**src/rtl/router_pkg.sv**
```systemverilog
// Shared constants, helpers and types for the router output buffers.
package router_pkg;
    localparam int DEF_DATA_W  = 8;
    localparam int DEF_LEN_MSB = 7;
    localparam int DEF_LEN_LSB = 2;

    function automatic int clog2(input int value);
        int r;
        r = 0;
        for (int i = 0; i < 31; i++) begin
            if ((1 << i) < value) r = i + 1;
        end
        return r;
    endfunction

    typedef struct packed {
        logic                  tag;
        logic [DEF_DATA_W-1:0] data;
    } tagged_word_t;
endpackage

```
**src/rtl/router_pkt_fifo_if.sv**
```systemverilog
// Write/read handshake bundle between the router FSM side and a packet FIFO.
interface router_pkt_fifo_if #(
    parameter int DATA_W = 8,
    parameter int DEPTH  = 16
);
    import router_pkg::*;
    localparam int LVL_W = clog2(DEPTH) + 1;

    logic              write_enb;
    logic              lfd_state;
    logic [DATA_W-1:0] data_in;
    logic              read_enb;
    logic [DATA_W-1:0] data_out;
    logic              data_valid;
    logic              pkt_last;
    logic              full;
    logic              empty;
    logic              almost_full;
    logic [LVL_W-1:0]  level;

    modport master (
        output write_enb, lfd_state, data_in, read_enb,
        input  data_out, data_valid, pkt_last, full, empty, almost_full, level
    );
    modport slave (
        input  write_enb, lfd_state, data_in, read_enb,
        output data_out, data_valid, pkt_last, full, empty, almost_full, level
    );
endinterface

```
**src/rtl/router_fifo_ctrl.sv**
```systemverilog
// Wrap-bit pointer pair with occupancy and full/empty/almost-full status.
module router_fifo_ctrl
    import router_pkg::*;
#(
    parameter int DEPTH     = 16,
    parameter int AFULL_LVL = 14,
    localparam int AW = clog2(DEPTH),
    localparam int PW = AW + 1
) (
    input  logic          clock,
    input  logic          resetn,
    input  logic          clear,
    input  logic          wr_req,
    input  logic          rd_req,
    output logic          wr_acc,
    output logic          rd_acc,
    output logic [AW-1:0] wr_idx,
    output logic [AW-1:0] rd_idx,
    output logic [PW-1:0] level,
    output logic          full,
    output logic          empty,
    output logic          almost_full
);
    logic [PW-1:0] wr_ptr;
    logic [PW-1:0] rd_ptr;

    assign empty       = (wr_ptr == rd_ptr);
    assign full        = (wr_ptr[AW-1:0] == rd_ptr[AW-1:0]) && (wr_ptr[AW] != rd_ptr[AW]);
    // Pointer difference is the occupancy; the wrap bit makes 0 and DEPTH distinct.
    assign level       = wr_ptr - rd_ptr;
    assign almost_full = (level >= PW'(AFULL_LVL));
    assign wr_acc      = wr_req && !full;
    assign rd_acc      = rd_req && !empty;
    assign wr_idx      = wr_ptr[AW-1:0];
    assign rd_idx      = rd_ptr[AW-1:0];

    always_ff @(posedge clock) begin
        if (!resetn || clear) begin
            wr_ptr <= '0;
            rd_ptr <= '0;
        end else begin
            if (wr_acc) wr_ptr <= wr_ptr + PW'(1);
            if (rd_acc) rd_ptr <= rd_ptr + PW'(1);
        end
    end
endmodule

```
**src/rtl/router_pkt_fifo.sv**
```systemverilog
// Packet-aware output FIFO: header-tagged storage, registered read data and
// a parity-byte marker derived from the header length field.
module router_pkt_fifo
    import router_pkg::*;
#(
    parameter int DATA_W    = DEF_DATA_W,
    parameter int DEPTH     = 16,
    parameter int LEN_MSB   = DEF_LEN_MSB,
    parameter int LEN_LSB   = DEF_LEN_LSB,
    parameter int AFULL_LVL = 14,
    localparam int AW    = clog2(DEPTH),
    localparam int LW    = LEN_MSB - LEN_LSB + 1,
    localparam int REM_W = LW + 1
) (
    input  logic clock,
    input  logic resetn,
    input  logic soft_reset,
    router_pkt_fifo_if.slave bus
);
    typedef struct packed {
        logic              tag;
        logic [DATA_W-1:0] data;
    } entry_t;

    logic              wr_acc;
    logic              rd_acc;
    logic [AW-1:0]     wr_idx;
    logic [AW-1:0]     rd_idx;
    logic              lfd_q;
    logic [DEPTH-1:0]  tag_mem;
    logic [DATA_W-1:0] data_mem [DEPTH];
    logic [REM_W-1:0]  rem;
    entry_t            rd_word;
    logic [LW-1:0]     hdr_len;

    router_fifo_ctrl #(
        .DEPTH     (DEPTH),
        .AFULL_LVL (AFULL_LVL)
    ) u_ctrl (
        .clock       (clock),
        .resetn      (resetn),
        .clear       (soft_reset),
        .wr_req      (bus.write_enb),
        .rd_req      (bus.read_enb),
        .wr_acc      (wr_acc),
        .rd_acc      (rd_acc),
        .wr_idx      (wr_idx),
        .rd_idx      (rd_idx),
        .level       (bus.level),
        .full        (bus.full),
        .empty       (bus.empty),
        .almost_full (bus.almost_full)
    );

    assign rd_word = '{tag: tag_mem[rd_idx], data: data_mem[rd_idx]};
    assign hdr_len = rd_word.data[LEN_MSB:LEN_LSB];

    // Payload storage is not reset; only the tags must be clean after a flush.
    always_ff @(posedge clock) begin
        if (resetn && !soft_reset && wr_acc) data_mem[wr_idx] <= bus.data_in;
    end

    always_ff @(posedge clock) begin
        if (!resetn) begin
            lfd_q          <= 1'b0;
            tag_mem        <= '0;
            rem            <= '0;
            bus.data_out   <= '0;
            bus.data_valid <= 1'b0;
            bus.pkt_last   <= 1'b0;
        end else if (soft_reset) begin
            lfd_q          <= 1'b0;
            tag_mem        <= '0;
            rem            <= '0;
            bus.data_valid <= 1'b0;
            bus.pkt_last   <= 1'b0;
        end else begin
            lfd_q          <= bus.lfd_state;
            bus.data_valid <= rd_acc;
            bus.pkt_last   <= 1'b0;
            if (wr_acc) tag_mem[wr_idx] <= lfd_q;
            if (rd_acc) begin
                bus.data_out <= rd_word.data;
                // A header always reloads, abandoning any unfinished packet.
                if (rd_word.tag) begin
                    rem <= REM_W'(hdr_len) + REM_W'(1);
                end else if (rem != '0) begin
                    rem          <= rem - REM_W'(1);
                    bus.pkt_last <= (rem == REM_W'(1));
                end
            end
        end
    end
endmodule

```
**src/flat_wrapper.sv**
```systemverilog
// flat-port wrapper written by rule: the top's interface ports become plain ports
module router_pkt_fifo_flat import router_pkg::*;
#(
    parameter int DATA_W    = DEF_DATA_W,
    parameter int DEPTH     = 16,
    parameter int LEN_MSB   = DEF_LEN_MSB,
    parameter int LEN_LSB   = DEF_LEN_LSB,
    parameter int AFULL_LVL = 14,
    localparam int AW    = clog2(DEPTH),
    localparam int LW    = LEN_MSB - LEN_LSB + 1,
    localparam int REM_W = LW + 1
)
  (clock, resetn, soft_reset, bus_write_enb, bus_lfd_state, bus_data_in, bus_read_enb, bus_data_out, bus_data_valid, bus_pkt_last, bus_full, bus_empty, bus_almost_full, bus_level);
  router_pkt_fifo_if #(.DATA_W(DATA_W), .DEPTH(DEPTH)) bus_i ();
  input  logic clock;
  input  logic resetn;
  input  logic soft_reset;
  input wire logic [$bits(bus_i.write_enb)-1:0] bus_write_enb;
  input wire logic [$bits(bus_i.lfd_state)-1:0] bus_lfd_state;
  input wire logic [$bits(bus_i.data_in)-1:0] bus_data_in;
  input wire logic [$bits(bus_i.read_enb)-1:0] bus_read_enb;
  output wire logic [$bits(bus_i.data_out)-1:0] bus_data_out;
  output wire logic [$bits(bus_i.data_valid)-1:0] bus_data_valid;
  output wire logic [$bits(bus_i.pkt_last)-1:0] bus_pkt_last;
  output wire logic [$bits(bus_i.full)-1:0] bus_full;
  output wire logic [$bits(bus_i.empty)-1:0] bus_empty;
  output wire logic [$bits(bus_i.almost_full)-1:0] bus_almost_full;
  output wire logic [$bits(bus_i.level)-1:0] bus_level;
  assign bus_i.write_enb = bus_write_enb;
  assign bus_i.lfd_state = bus_lfd_state;
  assign bus_i.data_in = bus_data_in;
  assign bus_i.read_enb = bus_read_enb;
  assign bus_data_out = bus_i.data_out;
  assign bus_data_valid = bus_i.data_valid;
  assign bus_pkt_last = bus_i.pkt_last;
  assign bus_full = bus_i.full;
  assign bus_empty = bus_i.empty;
  assign bus_almost_full = bus_i.almost_full;
  assign bus_level = bus_i.level;
  router_pkt_fifo #(.DATA_W(DATA_W), .DEPTH(DEPTH), .LEN_MSB(LEN_MSB), .LEN_LSB(LEN_LSB), .AFULL_LVL(AFULL_LVL)) u_core (.clock(clock), .resetn(resetn), .soft_reset(soft_reset), .bus(bus_i));
endmodule
```
**config.mk**
```make
export PLATFORM = asap7
export DESIGN_NAME = router_pkt_fifo_flat
export DESIGN_NICKNAME = d
export VERILOG_FILES = /design/src/rtl/router_pkg.sv /design/src/rtl/router_pkt_fifo_if.sv /design/src/rtl/router_fifo_ctrl.sv /design/src/rtl/router_pkt_fifo.sv /design/src/flat_wrapper.sv
export SDC_FILE = /design/constraint.sdc
export NUM_CORES = 1
export LEC_CHECK = 0
export ABC_AREA = 1
export BUFFER_PORTS_ARGS = -buffer_cell BUFx4_ASAP7_75t_R
export CORE_MARGIN = 1.2
export CORE_UTILIZATION = 39
export CORNER = TC
export CTS_BUF_LIST = BUFx16f_ASAP7_75t_R
export DETAILED_ROUTE_END_ITERATION = 10
export SLEW_MARGIN = 10
export SYNTH_ARGS = -nofsm -noshare
export SYNTH_HDL_FRONTEND = slang
export SYNTH_SLANG_ARGS = --single-unit
export TNS_END_PERCENT = 50
```
**constraint.sdc**
```tcl
# times in ps, capacitances in fF
create_clock -name clock -period 430 [get_ports clock]
set_clock_uncertainty 5 [all_clocks]
set_input_delay 21.5 -clock clock [delete_from_list [all_inputs] [get_ports clock]]
set_output_delay 21.5 -clock clock [all_outputs]
set_load 2 [all_outputs]
```
==> results of run 1 <==
[layout make-up]
cell class              count  share of cell area
clock buffers              19              0.0377
clock inverters            13             0.00758
inverters                 199              0.0550
multi-input cells         761               0.504
flip-flops and latches    176               0.318
well taps                 144              0.0260
repair buffers             84              0.0522
[worst max-delay path: cells and delay by family (launching register included)]
kind	cells	cell delay (ps)
AO/OA/AOI/OAI	1	23
adder cells (fa/ha/maj)	3	98
buffers and inverters	4	97
flip-flops	1	74
AND/OR/NAND/NOR	2	26
[cells in the mapped netlist (all sizes together)]
cell and n:
AND2 25, AND3 17, AND4 1, AND5 1, AO21 62, AOI21 65, AOI211 3, AOI22 1
AOI221 1, BUF 88, DFFHQN 176, FA 3, INV 199, NAND2 90, NAND3 1, NOR2 103
NOR3 2, OA21 53, OA211 9, OAI21 284, OAI22 1, OR2 8, OR3 20, OR4 1
XNOR2 5, XOR2 5
[path summary, 6_finish.rpt]
kind / slack, ps / endpoint / from / cells past startpoint
max: 20 / bus_almost_full / u_core.u_ctrl.wr_ptr[0] / 10
min: 4 / u_core.data_mem[15][5] / bus_data_in[5] / 3
max reg2reg: 48 / u_core.data_mem[8][4] / u_core.u_ctrl.rd_ptr[1] / 9
min reg2reg: 50 / u_core.tag_mem[15] / u_core.lfd_q / 1
[metal layers]
layer / GRT usage / part of all wire
M7: 0 / 0
M6: 0 / 0
M5: 0.0189 / 0.019
M4: 0.0151 / 0.054
M3: 0.171 / 0.49
M2: 0.209 / 0.43
[registers in the layout, summed over array words and instances (netlist names), named ones only]
name and cells:
u_core.data_mem 128, u_core.tag_mem 16, u_core.bus.data_out 8, u_core.rem 7
u_core.u_ctrl.rd_ptr 5, u_core.u_ctrl.wr_ptr 5, u_core.bus.data_valid 1, u_core.bus.pkt_last 1
u_core.lfd_q 1
[per-stage QoR]
step | hold WS (ps) | cell area (um^2)
after floorplan | 19.1 | 150
after global placement | 45.9 | 153
after detailed placement | 45.3 | 153
after CTS | 0.272 | 161
after global routing | 2.06 | 162
final | 4.15 | 162
[cell families (layout without fill, tap and decap cells)]
logic type	after synthesis	after routing	synth area share
AOI/OAI and AO/OA	479	479	0.359
buffers and inverters	287	315	0.114
and+or+nand+nor	269	269	0.169
xor gates and xnor gates	10	10	0.0109
DFF	176	176	0.343
adders and majority gates	3	3	0.00409
[timing repair]
| item | CTS | global route |
|---|---|---|
| pin swaps | 0 | 1 |
| hold buffers | 13 | 0 |
| endpoints found under the hold margin | 6 | 0 |
| setup buffers | 0 | 3 |
| endpoints found under the setup margin | 1 | 1 |
| gates resized for setup | 1 | 5 |
[power by group]
group	switching (mW)	internal, mW
Sequential	0.00700	0.509
Clock	0.219	0.314
Combinational	0.0878	0.0486
Total	0.313	0.871
==> qor.yml, run 1 <==
finish:
  antenna_cells: 0
  nNetsFinal: 1256
  layout_common_cells: "OAI21x1, INVx1, DFFHQNx1"
  fin_util: 0.425
  syn_to_final_growth_pct: 7.84
  seq_area_um2: 51.4
  fin_cells: 1396
  multi_input_area_um2: 81.4
  drive_above_1_share: 0.214
  final_common_cell: "OAI21x1"
  fill_cells: 1907
synth:
  ys_seq_area_frac: 0.343
  synthCells: 1224
  synth.largest_area_cell: "DFFHQNx1"
  netlist_area_um2: 150
  ys_top_cells_by_area: "DFFHQNx1, OAI21x1, INVx1"
  ys_warn_count: 1
  syn_nets: 1241
  netlist.area_leader.share: 0.343
  ys_ff_latch: 176
  syn_avg_cell_area_um2: 0.122
  ys_types: 38
detailed_routing:
  drc: 0
  wl_m2_um: 1450
  drt_iter0_markers: 167
  antenna_left: 0
  wl_m4_um: 180
  dr_wl_m3_um: 1660
  vias: 10100
  vias_per_cell: 7.26
  drt_wl_total_um: 3350
  wl_per_cell_um: 2.40
  dr.pass1.iters: 3
setup_path:
  critPathKind: "reg2out"
  cpMaxStageDelayCell: "DFFHQNx2"
  end_kind: "output port"
  worstPathRequired_ps: 404
  slowest_delay_ps: 74
  crit_path_max_fanout: 5
  arrival_ps: 383
  critical_path.most_common_cell: "FAx1"
  worstSetupStartpointType: "flop"
  path_cells: "INVx2, NOR2x1, FAx1, FAx1, INVx1, FAx1, BUFx3, NOR2x1, AO21x1, BUFx4"
clock_network:
  h-tree-depth: 4
  cts_tree: "built"
  cts_buffer_depth: 2
  clkSinkCount: 176
  clkTransAtPathRegs_ps: 13
  numCtsBuffers: 17
  cts_root_buf: "BUFx16f"
  clk_latency_ps: 64
sta:
  rsz0062_at_grt: "no"
  max_freq_ghz: 2.44
  hold_violations: 0
  worstMarginPinSlew_ps: 244
  fin_setup_tns_ps: 0
  max_slew_margin: 0.237
  setup_violations: 0
  drv_slew: 0
  timing.final.crit_period_ps: 410
  setup_slack_ps: 20.4
  period_share: 0.952
die:
  start_util: 0.394
  core-area_um2: 380
  fp.dieH_um: 22
  die_x_um: 22
  dieArea_um2: 484
  ios: 32
  row_count: 72
placement:
  dp_slack_ps: 47.1
  place_inst: 1348
  gp_congestion: 0.553
  dpl.hpwl_um: 2350
  port_buffers: 31
power_and_ir_drop:
  power_mw: 1.18
  leakage_nw: 165
  power_density_nw_per_um2: 7330
  ir_drop_mv: 4.13
global_route:
  grt_pass1_wl_um: 5120
  grt_max_degree: 70
  grt_pass1_vias: 9059
  globalRoute.totalOverflow: 0
  grt_use_total: 0.0855
min_path:
  hold_class: "in2reg"
flow_run:
  maxCapViolations: 0
run_status:
  status: "finished clean"
Power figures use the tool's default switching activity.
==> run 2, diff against run 1 <==
--- a/config.mk
+++ b/config.mk
@@ -8,10 +8,11 @@
 export ABC_AREA = 1
 export BUFFER_PORTS_ARGS = -buffer_cell BUFx4_ASAP7_75t_R
 export CORE_MARGIN = 1.2
-export CORE_UTILIZATION = 39
+export CORE_UTILIZATION = 60
 export CORNER = TC
 export CTS_BUF_LIST = BUFx16f_ASAP7_75t_R
 export DETAILED_ROUTE_END_ITERATION = 10
+export PLACE_DENSITY = 0.79
 export SLEW_MARGIN = 10
 export SYNTH_ARGS = -nofsm -noshare
 export SYNTH_HDL_FRONTEND = slang
==> run 2 against run 1 <==
  * Wire length shrank 11%
  * Largest power group is now sequential cells
  * Largest cell class unchanged
  * Combinational power is 3% lower
  * First-iteration DRC count is 12% higher
  * Sequential cell count unchanged
  * Hold slack better by 0.85 ps
  * Critical path type unchanged
  * Die area fell by 32%
  * Via count down 1.3%
  * Power decreased by 2.1%
  * Register-to-register slack about the same
  * Design area is 0.79% lower
  * Clock power shrank 3.8%
==> qor.yml, run 2 (same netlist as run 1, synthesis figures left out) <==
detailed_routing:
  dr.pass1.iters: 3  # unchanged
  antenna_left: 0  # unchanged
  wl_per_cell_um: 2.20  # was 2.40 um
  drt_iter0_markers: 187  # was 167
  wl_m2_um: 1120  # was 1450 um
  wl_m4_um: 306  # was 180 um
  vias: 9995  # was 10100
  drc: 0  # unchanged
  vias_per_cell: 7.35  # was 7.26
  dr_wl_m3_um: 1530  # was 1660 um
  drt_wl_total_um: 2990  # was 3350 um
min_path:
  hold_class: "in2reg"  # unchanged
  holdPathStages: 4  # was 3
  hp-start: "soft_reset"  # was bus_data_in[5]
  holdPathEnd: "u_core.lfd_q"  # was u_core.data_mem[15][5]
power_and_ir_drop:
  power_density_nw_per_um2: 7240  # was 7330 nW/um^2
  leakage_nw: 163  # was 165 nW
  ir_drop_mv: 4.86  # was 4.13 mV
die:
  core-area_um2: 242  # was 380 um^2
  ios: 32  # unchanged
  die_x_um: 18.2  # was 22 um
  dieArea_um2: 331  # was 484 um^2
  fp.dieH_um: 18.2  # was 22 um
  row_count: 57  # was 72
  start_util: 0.620  # was 0.394
finish:
  fill_cells: 1259  # was 1907
  final_common_cell: "OAI21x1"  # unchanged
  reg_top3: "u_core.data_mem (128), u_core.tag_mem (16), u_core.bus.data_out (8)"  # unchanged
  seq_area_um2: 51.4  # about the same
  nNetsFinal: 1250  # was 1256
  syn_to_final_growth_pct: 7.00  # was 7.84%
  antenna_cells: 0  # unchanged
  largest_reg_flops: 128  # unchanged
  layout_common_cells: "OAI21x1, INVx1, DFFHQNx1"  # unchanged
  drive_above_1_share: 0.211  # was 0.214
  multi_input_area_um2: 81.4  # unchanged
  fin_util: 0.663  # was 0.425
  regMostFlops: "u_core.data_mem"  # unchanged
clock_network:
  clkTransAtPathRegs_ps: 16  # was 13 ps
  postCtsSetupRepairBufs: 0  # unchanged
  cts_tree: "built"  # unchanged
  clk_latency_ps: 64  # about the same
  cts_root_buf: "BUFx16f"  # unchanged
  cts_buffer_depth: 2  # unchanged
  clkSinkCount: 176  # unchanged
  h-tree-depth: 4  # unchanged
  numCtsBuffers: 17  # unchanged
placement:
  gp_congestion: 0.592  # was 0.553
  port_buffers: 31  # unchanged
  dp_slack_ps: 53.1  # was 47.1 ps
  dpl.hpwl_um: 2160  # was 2350 um
sta:
  setup_slack_ps: 19.1  # was 20.4 ps
  max_freq_ghz: 2.43  # was 2.44 GHz
  hold_violations: 0  # unchanged
  timing.final.crit_period_ps: 411  # was 410 ps
  rsz0062_at_grt: "no"  # unchanged
  drv_slew: 0  # unchanged
  max_slew_margin: 0.302  # was 0.237
  worstMarginPinSlew_ps: 224  # was 244 ps
  fin_setup_tns_ps: 0  # unchanged
  period_share: 0.956  # was 0.952
  setup_violations: 0  # unchanged
setup_path:
  reg2reg_to: "u_core.rem[5]"  # was u_core.data_mem[8][4]
  critPathKind: "reg2out"  # unchanged
  worstSetupStartpointType: "flop"  # unchanged
  worstPathRequired_ps: 404  # about the same
  end_kind: "output port"  # unchanged
  rrSetupSlack_ps: 49  # was 48 ps
  crit_path_max_fanout: 5  # unchanged
  arrival_ps: 384  # was 383 ps
  rr_worst_depth: 12  # was 9
global_route:
  grt_max_degree: 81  # was 70
  globalRoute.totalOverflow: 0  # unchanged
  grt_pass1_wl_um: 4700  # was 5120 um
  grt_pass1_vias: 9001  # was 9059
  grt_use_total: 0.113  # was 0.0855
flow_run:
  maxCapViolations: 0  # unchanged
run_status:
  status: "finished clean"  # unchanged
-- run 2: per-layer routing --
layer	share of wire	global-route usage	vias to the layer above
M6	0	0	0
M7	0	0	-
M5	0.012	0.0175	0
M3	0.51	0.235	532
M4	0.10	0.0267	47
M2	0.37	0.266	5470
M1	-	-	3946
-- run 2: critical path, stage by stage (launching register included) --
cell	delay [ps]
DFFHQNx2	77
INVx2	24
NOR2x1	17
FAx1	29
FAx1	26
INVx1	20
FAx1	59
NOR2x1	17
AO21x1	23
BUFx4	27
-- run 2: cell type report --
| class | count | share of cell area |
|---|---|---|
| clock inverters | 14 | 0.0135 |
| inverters | 199 | 0.0554 |
| clock buffers | 17 | 0.0340 |
| well taps | 114 | 0.0207 |
| multi-input cells | 761 | 0.508 |
| repair buffers | 78 | 0.0484 |
| flip-flops and latches | 176 | 0.321 |
-- run 2: per-stage QoR --
stage / total power [mW] / hold WS [ps] / area [um^2] / cells
after CTS: 1.16 / 0.560 / 160 / 1356
after floorplan: 0.641 / 19.1 / 150 / 1224
after global placement: 0.660 / 45.8 / 152 / 1317
after detailed placement: 0.661 / 46.1 / 152 / 1317
final: 1.16 / 5.00 / 160 / 1359
after global routing: 1.18 / 2.33 / 160 / 1359
-- run 2: repair_timing --
action	4_1_cts	5_1_grt
hold endpoints to repair	6	4
gates resized for setup	0	3
hold buffers	8	3
endpoints found under the setup margin	0	1
-- run 2: worst max path at each step --
stage | slack, ps | from | endpoint | cells past startpoint
floorplan | 97 | u_core.u_ctrl.rd_ptr[3] | u_core.tag_mem[3] | 10
global placement | 58 | u_core.u_ctrl.rd_ptr[1] | u_core.tag_mem[8] | 8
detailed placement | 53 | u_core.u_ctrl.rd_ptr[1] | u_core.tag_mem[8] | 8
CTS | 6 | u_core.u_ctrl.wr_ptr[0] | bus_almost_full | 9
global route | 5 | u_core.u_ctrl.wr_ptr[0] | bus_almost_full | 9
finish | 19 | u_core.u_ctrl.wr_ptr[0] | bus_almost_full | 9
-- run 2: report_power, final --
part           internal [mW]  switching (mW)  total [mW]
Combinational         0.0480          0.0850       0.133
Clock                  0.288           0.224       0.512
Sequential             0.508         0.00672       0.515
Total                  0.844           0.316        1.16
==> run 3, diff against run 2 <==
==> constraint.sdc (replaced) <==
# times in ps, capacitances in fF
create_clock -name clock -period 469 [get_ports clock]
set_clock_uncertainty 5 [all_clocks]
set_input_delay 23.45 -clock clock [delete_from_list [all_inputs] [get_ports clock]]
set_output_delay 23.45 -clock clock [all_outputs]
set_load 2 [all_outputs]
==> run 3 against run 2 <==
  * Utilization decreased by 0.31 points
  * First-iteration DRC count decreased by 11%
  * Hold slack better by 0.74 ps
  * Global-route usage grew 0.16 points
  * Clock power fell by 3%
  * Largest cell class unchanged
  * Largest power group is now the clock network
==> qor.yml, run 3 (same netlist as run 1, synthesis figures left out) <==
setup_path:
  end_kind: "output port"  # unchanged
  arrival_ps: 422  # was 384 ps
  crit_path_max_fanout: 10  # was 5
  critPathKind: "reg2out"  # unchanged
  critical_path.most_common_cell: "FAx1"  # unchanged
  path_cells: "BUFx3, NOR2x1, FAx1, FAx1, INVx1, FAx1, NOR2x1, AO21x1, BUFx4"  # was INVx2, NOR2x1, FAx1, FAx1, INVx1, FAx1, NOR2x1, AO21x1, BUFx4
  worstPathRequired_ps: 441  # was 404 ps
  slowest_delay_ps: 92  # was 77 ps
  cpMaxStageDelayCell: "DFFHQNx1"  # was DFFHQNx2
  worstSetupStartpointType: "flop"  # unchanged
power_and_ir_drop:
  p_switching_uw: 289  # was 316 uW
  switching_share: 0.265  # was 0.272
  comb_power_share: 0.111  # was 0.115
  pwr-share-seq: 0.434  # was 0.444
  p_int_uw: 801  # was 844 uW
  power_density_nw_per_um2: 6830  # was 7240 nW/um^2
  ir_drop_mv: 4.70  # was 4.86 mV
  power_mw: 1.09  # was 1.16 mW
  pwr-share-clk: 0.455  # was 0.441
  leakage_nw: 161  # was 163 nW
detailed_routing:
  drt_iter0_markers: 166  # was 187
  wl_per_cell_um: 2.24  # was 2.20 um
  dr.pass1.iters: 3  # unchanged
  drt_wl_total_um: 3030  # was 2990 um
  vias: 10100  # was 9995
  drc: 0  # unchanged
  vias_per_cell: 7.52  # was 7.35
  antenna_left: 0  # unchanged
run_status:
  status: "finished clean"  # unchanged
finish:
  regMostFlops: "u_core.data_mem"  # unchanged
  nNetsFinal: 1239  # was 1250
  layout_common_cells: "OAI21x1, INVx1, DFFHQNx1"  # unchanged
  fin_area_um2: 160  # about the same
  reg_top3: "u_core.data_mem (128), u_core.tag_mem (16), u_core.bus.data_out (8)"  # unchanged
  final_common_cell: "OAI21x1"  # unchanged
  largest_reg_flops: 128  # unchanged
  drive_above_1_share: 0.201  # was 0.211
  syn_to_final_growth_pct: 6.50  # was 7.00%
  antenna_cells: 0  # unchanged
die:
  core-area_um2: 242  # unchanged
  dieArea_um2: 331  # unchanged
  row_count: 57  # unchanged
  ios: 32  # unchanged
  fp.dieH_um: 18.2  # unchanged
  die_x_um: 18.2  # unchanged
  start_util: 0.620  # unchanged
clock_network:
  h-tree-depth: 4  # unchanged
  cts_hold_buffers: 8  # unchanged
  cts_tree: "built"  # unchanged
  cts_root_buf: "BUFx16f"  # unchanged
  clkTransAtPathRegs_ps: 14  # was 16 ps
  numCtsBuffers: 17  # unchanged
  cts_buffer_depth: 2  # unchanged
  postCtsSetupRepairBufs: 0  # unchanged
  cts_resized: 0  # unchanged
  clkSinkCount: 176  # unchanged
  clk_latency_ps: 61  # was 64 ps
flow_run:
  maxCapViolations: 0  # unchanged
sta:
  setup_violations: 0  # unchanged
  period_share: 0.961
  max_freq_ghz: 2.22
  rsz0062_at_grt: "no"  # unchanged
  max_slew_margin: 0.273  # was 0.302
  timing.final.crit_period_ps: 451
  drv_slew: 0  # unchanged
  hold_violations: 0  # unchanged
  worstMarginPinSlew_ps: 233  # was 224 ps
  fin_setup_tns_ps: 0  # unchanged
  hold_slack_ps: 5.74  # was 5.00 ps
  setup_slack_ps: 18.1  # was 19.1 ps
placement:
  gp_congestion: 0.571  # was 0.592
  dp_slack_ps: 77.7  # was 53.1 ps
  dpl.hpwl_um: 2130  # was 2160 um
  port_buffers: 31  # unchanged
  dpl_cell_area_um2: 151  # was 152 um^2
global_route:
  grt_max_degree: 81  # unchanged
  globalRoute.totalOverflow: 0  # unchanged
  grt_pass1_wl_um: 4770  # was 4700 um
  grt_pass1_vias: 8967  # was 9001
  grt_use_total: 0.114  # was 0.113
min_path:
  hold_class: "in2reg"  # unchanged
[run 3: changes by cell type in the layout (fill, tap and decap cells not counted), moves of 3 or more]
cell,change
BUFx2,-3
INVx1,+3
BUFx3,-3
BUFx6f,-5
[run 3: final timing paths]
| kind | from | end | slack, ps | cells past startpoint |
|---|---|---|---|---|
| min reg2reg | u_core.lfd_q | u_core.tag_mem[15] | 45 | 1 |
| min | resetn | u_core.bus.data_out[4] | 6 | 3 |
| max reg2reg | flop | u_core.rem[5] | 63 | 12 |
| max | u_core.u_ctrl.rd_ptr[0] | bus_almost_full | 18 | 9 |
[run 3: routing by layer]
layer / wire length (um) / part of all wire / global-route usage
M2: 1170 / 0.39 / 0.282
M3: 1520 / 0.50 / 0.233
M4: 295 / 0.098 / 0.0190
M5: 39 / 0.013 / 0.0194
M6: 0 / 0 / 0
M7: 0 / 0 / 0
[run 3: per-stage QoR]
step,cells,utilization
after floorplan,1224,-
final,1349,0.660
after detailed placement,1309,0.624
after global routing,1349,0.660
after CTS,1349,0.660
after global placement,1309,0.624
[run 3: final cells by class]
cell class	instances	area [um^2]
fillers	1303	82.3
multi-input cells	761	81.4
flip-flops and latches	176	51.4
inverters	199	8.86
repair buffers	67	6.55
clock buffers	19	6.09
well taps	114	3.32
clock inverters	13	2.03
[run 3: power groups by stage]
stage | sequential, mW | combinational (mW) | clock, mW
detailed placement | 0.486 | 0.120 | 0
global placement | 0.486 | 0.119 | 0
floorplan | 0.485 | 0.104 | 0
CTS | 0.474 | 0.121 | 0.497
global route | 0.473 | 0.127 | 0.512
finish | 0.473 | 0.121 | 0.496
[run 3: critical path, delay by kind of cell, from the launching register on]
kind                     cells  cell delay [ps]
buffers and inverters        3               90
AO/OA/AOI/OAI                1               23
AND/OR/NAND/NOR              2               37
flip-flops                   1               92
adder cells (fa/ha/maj)      3              116
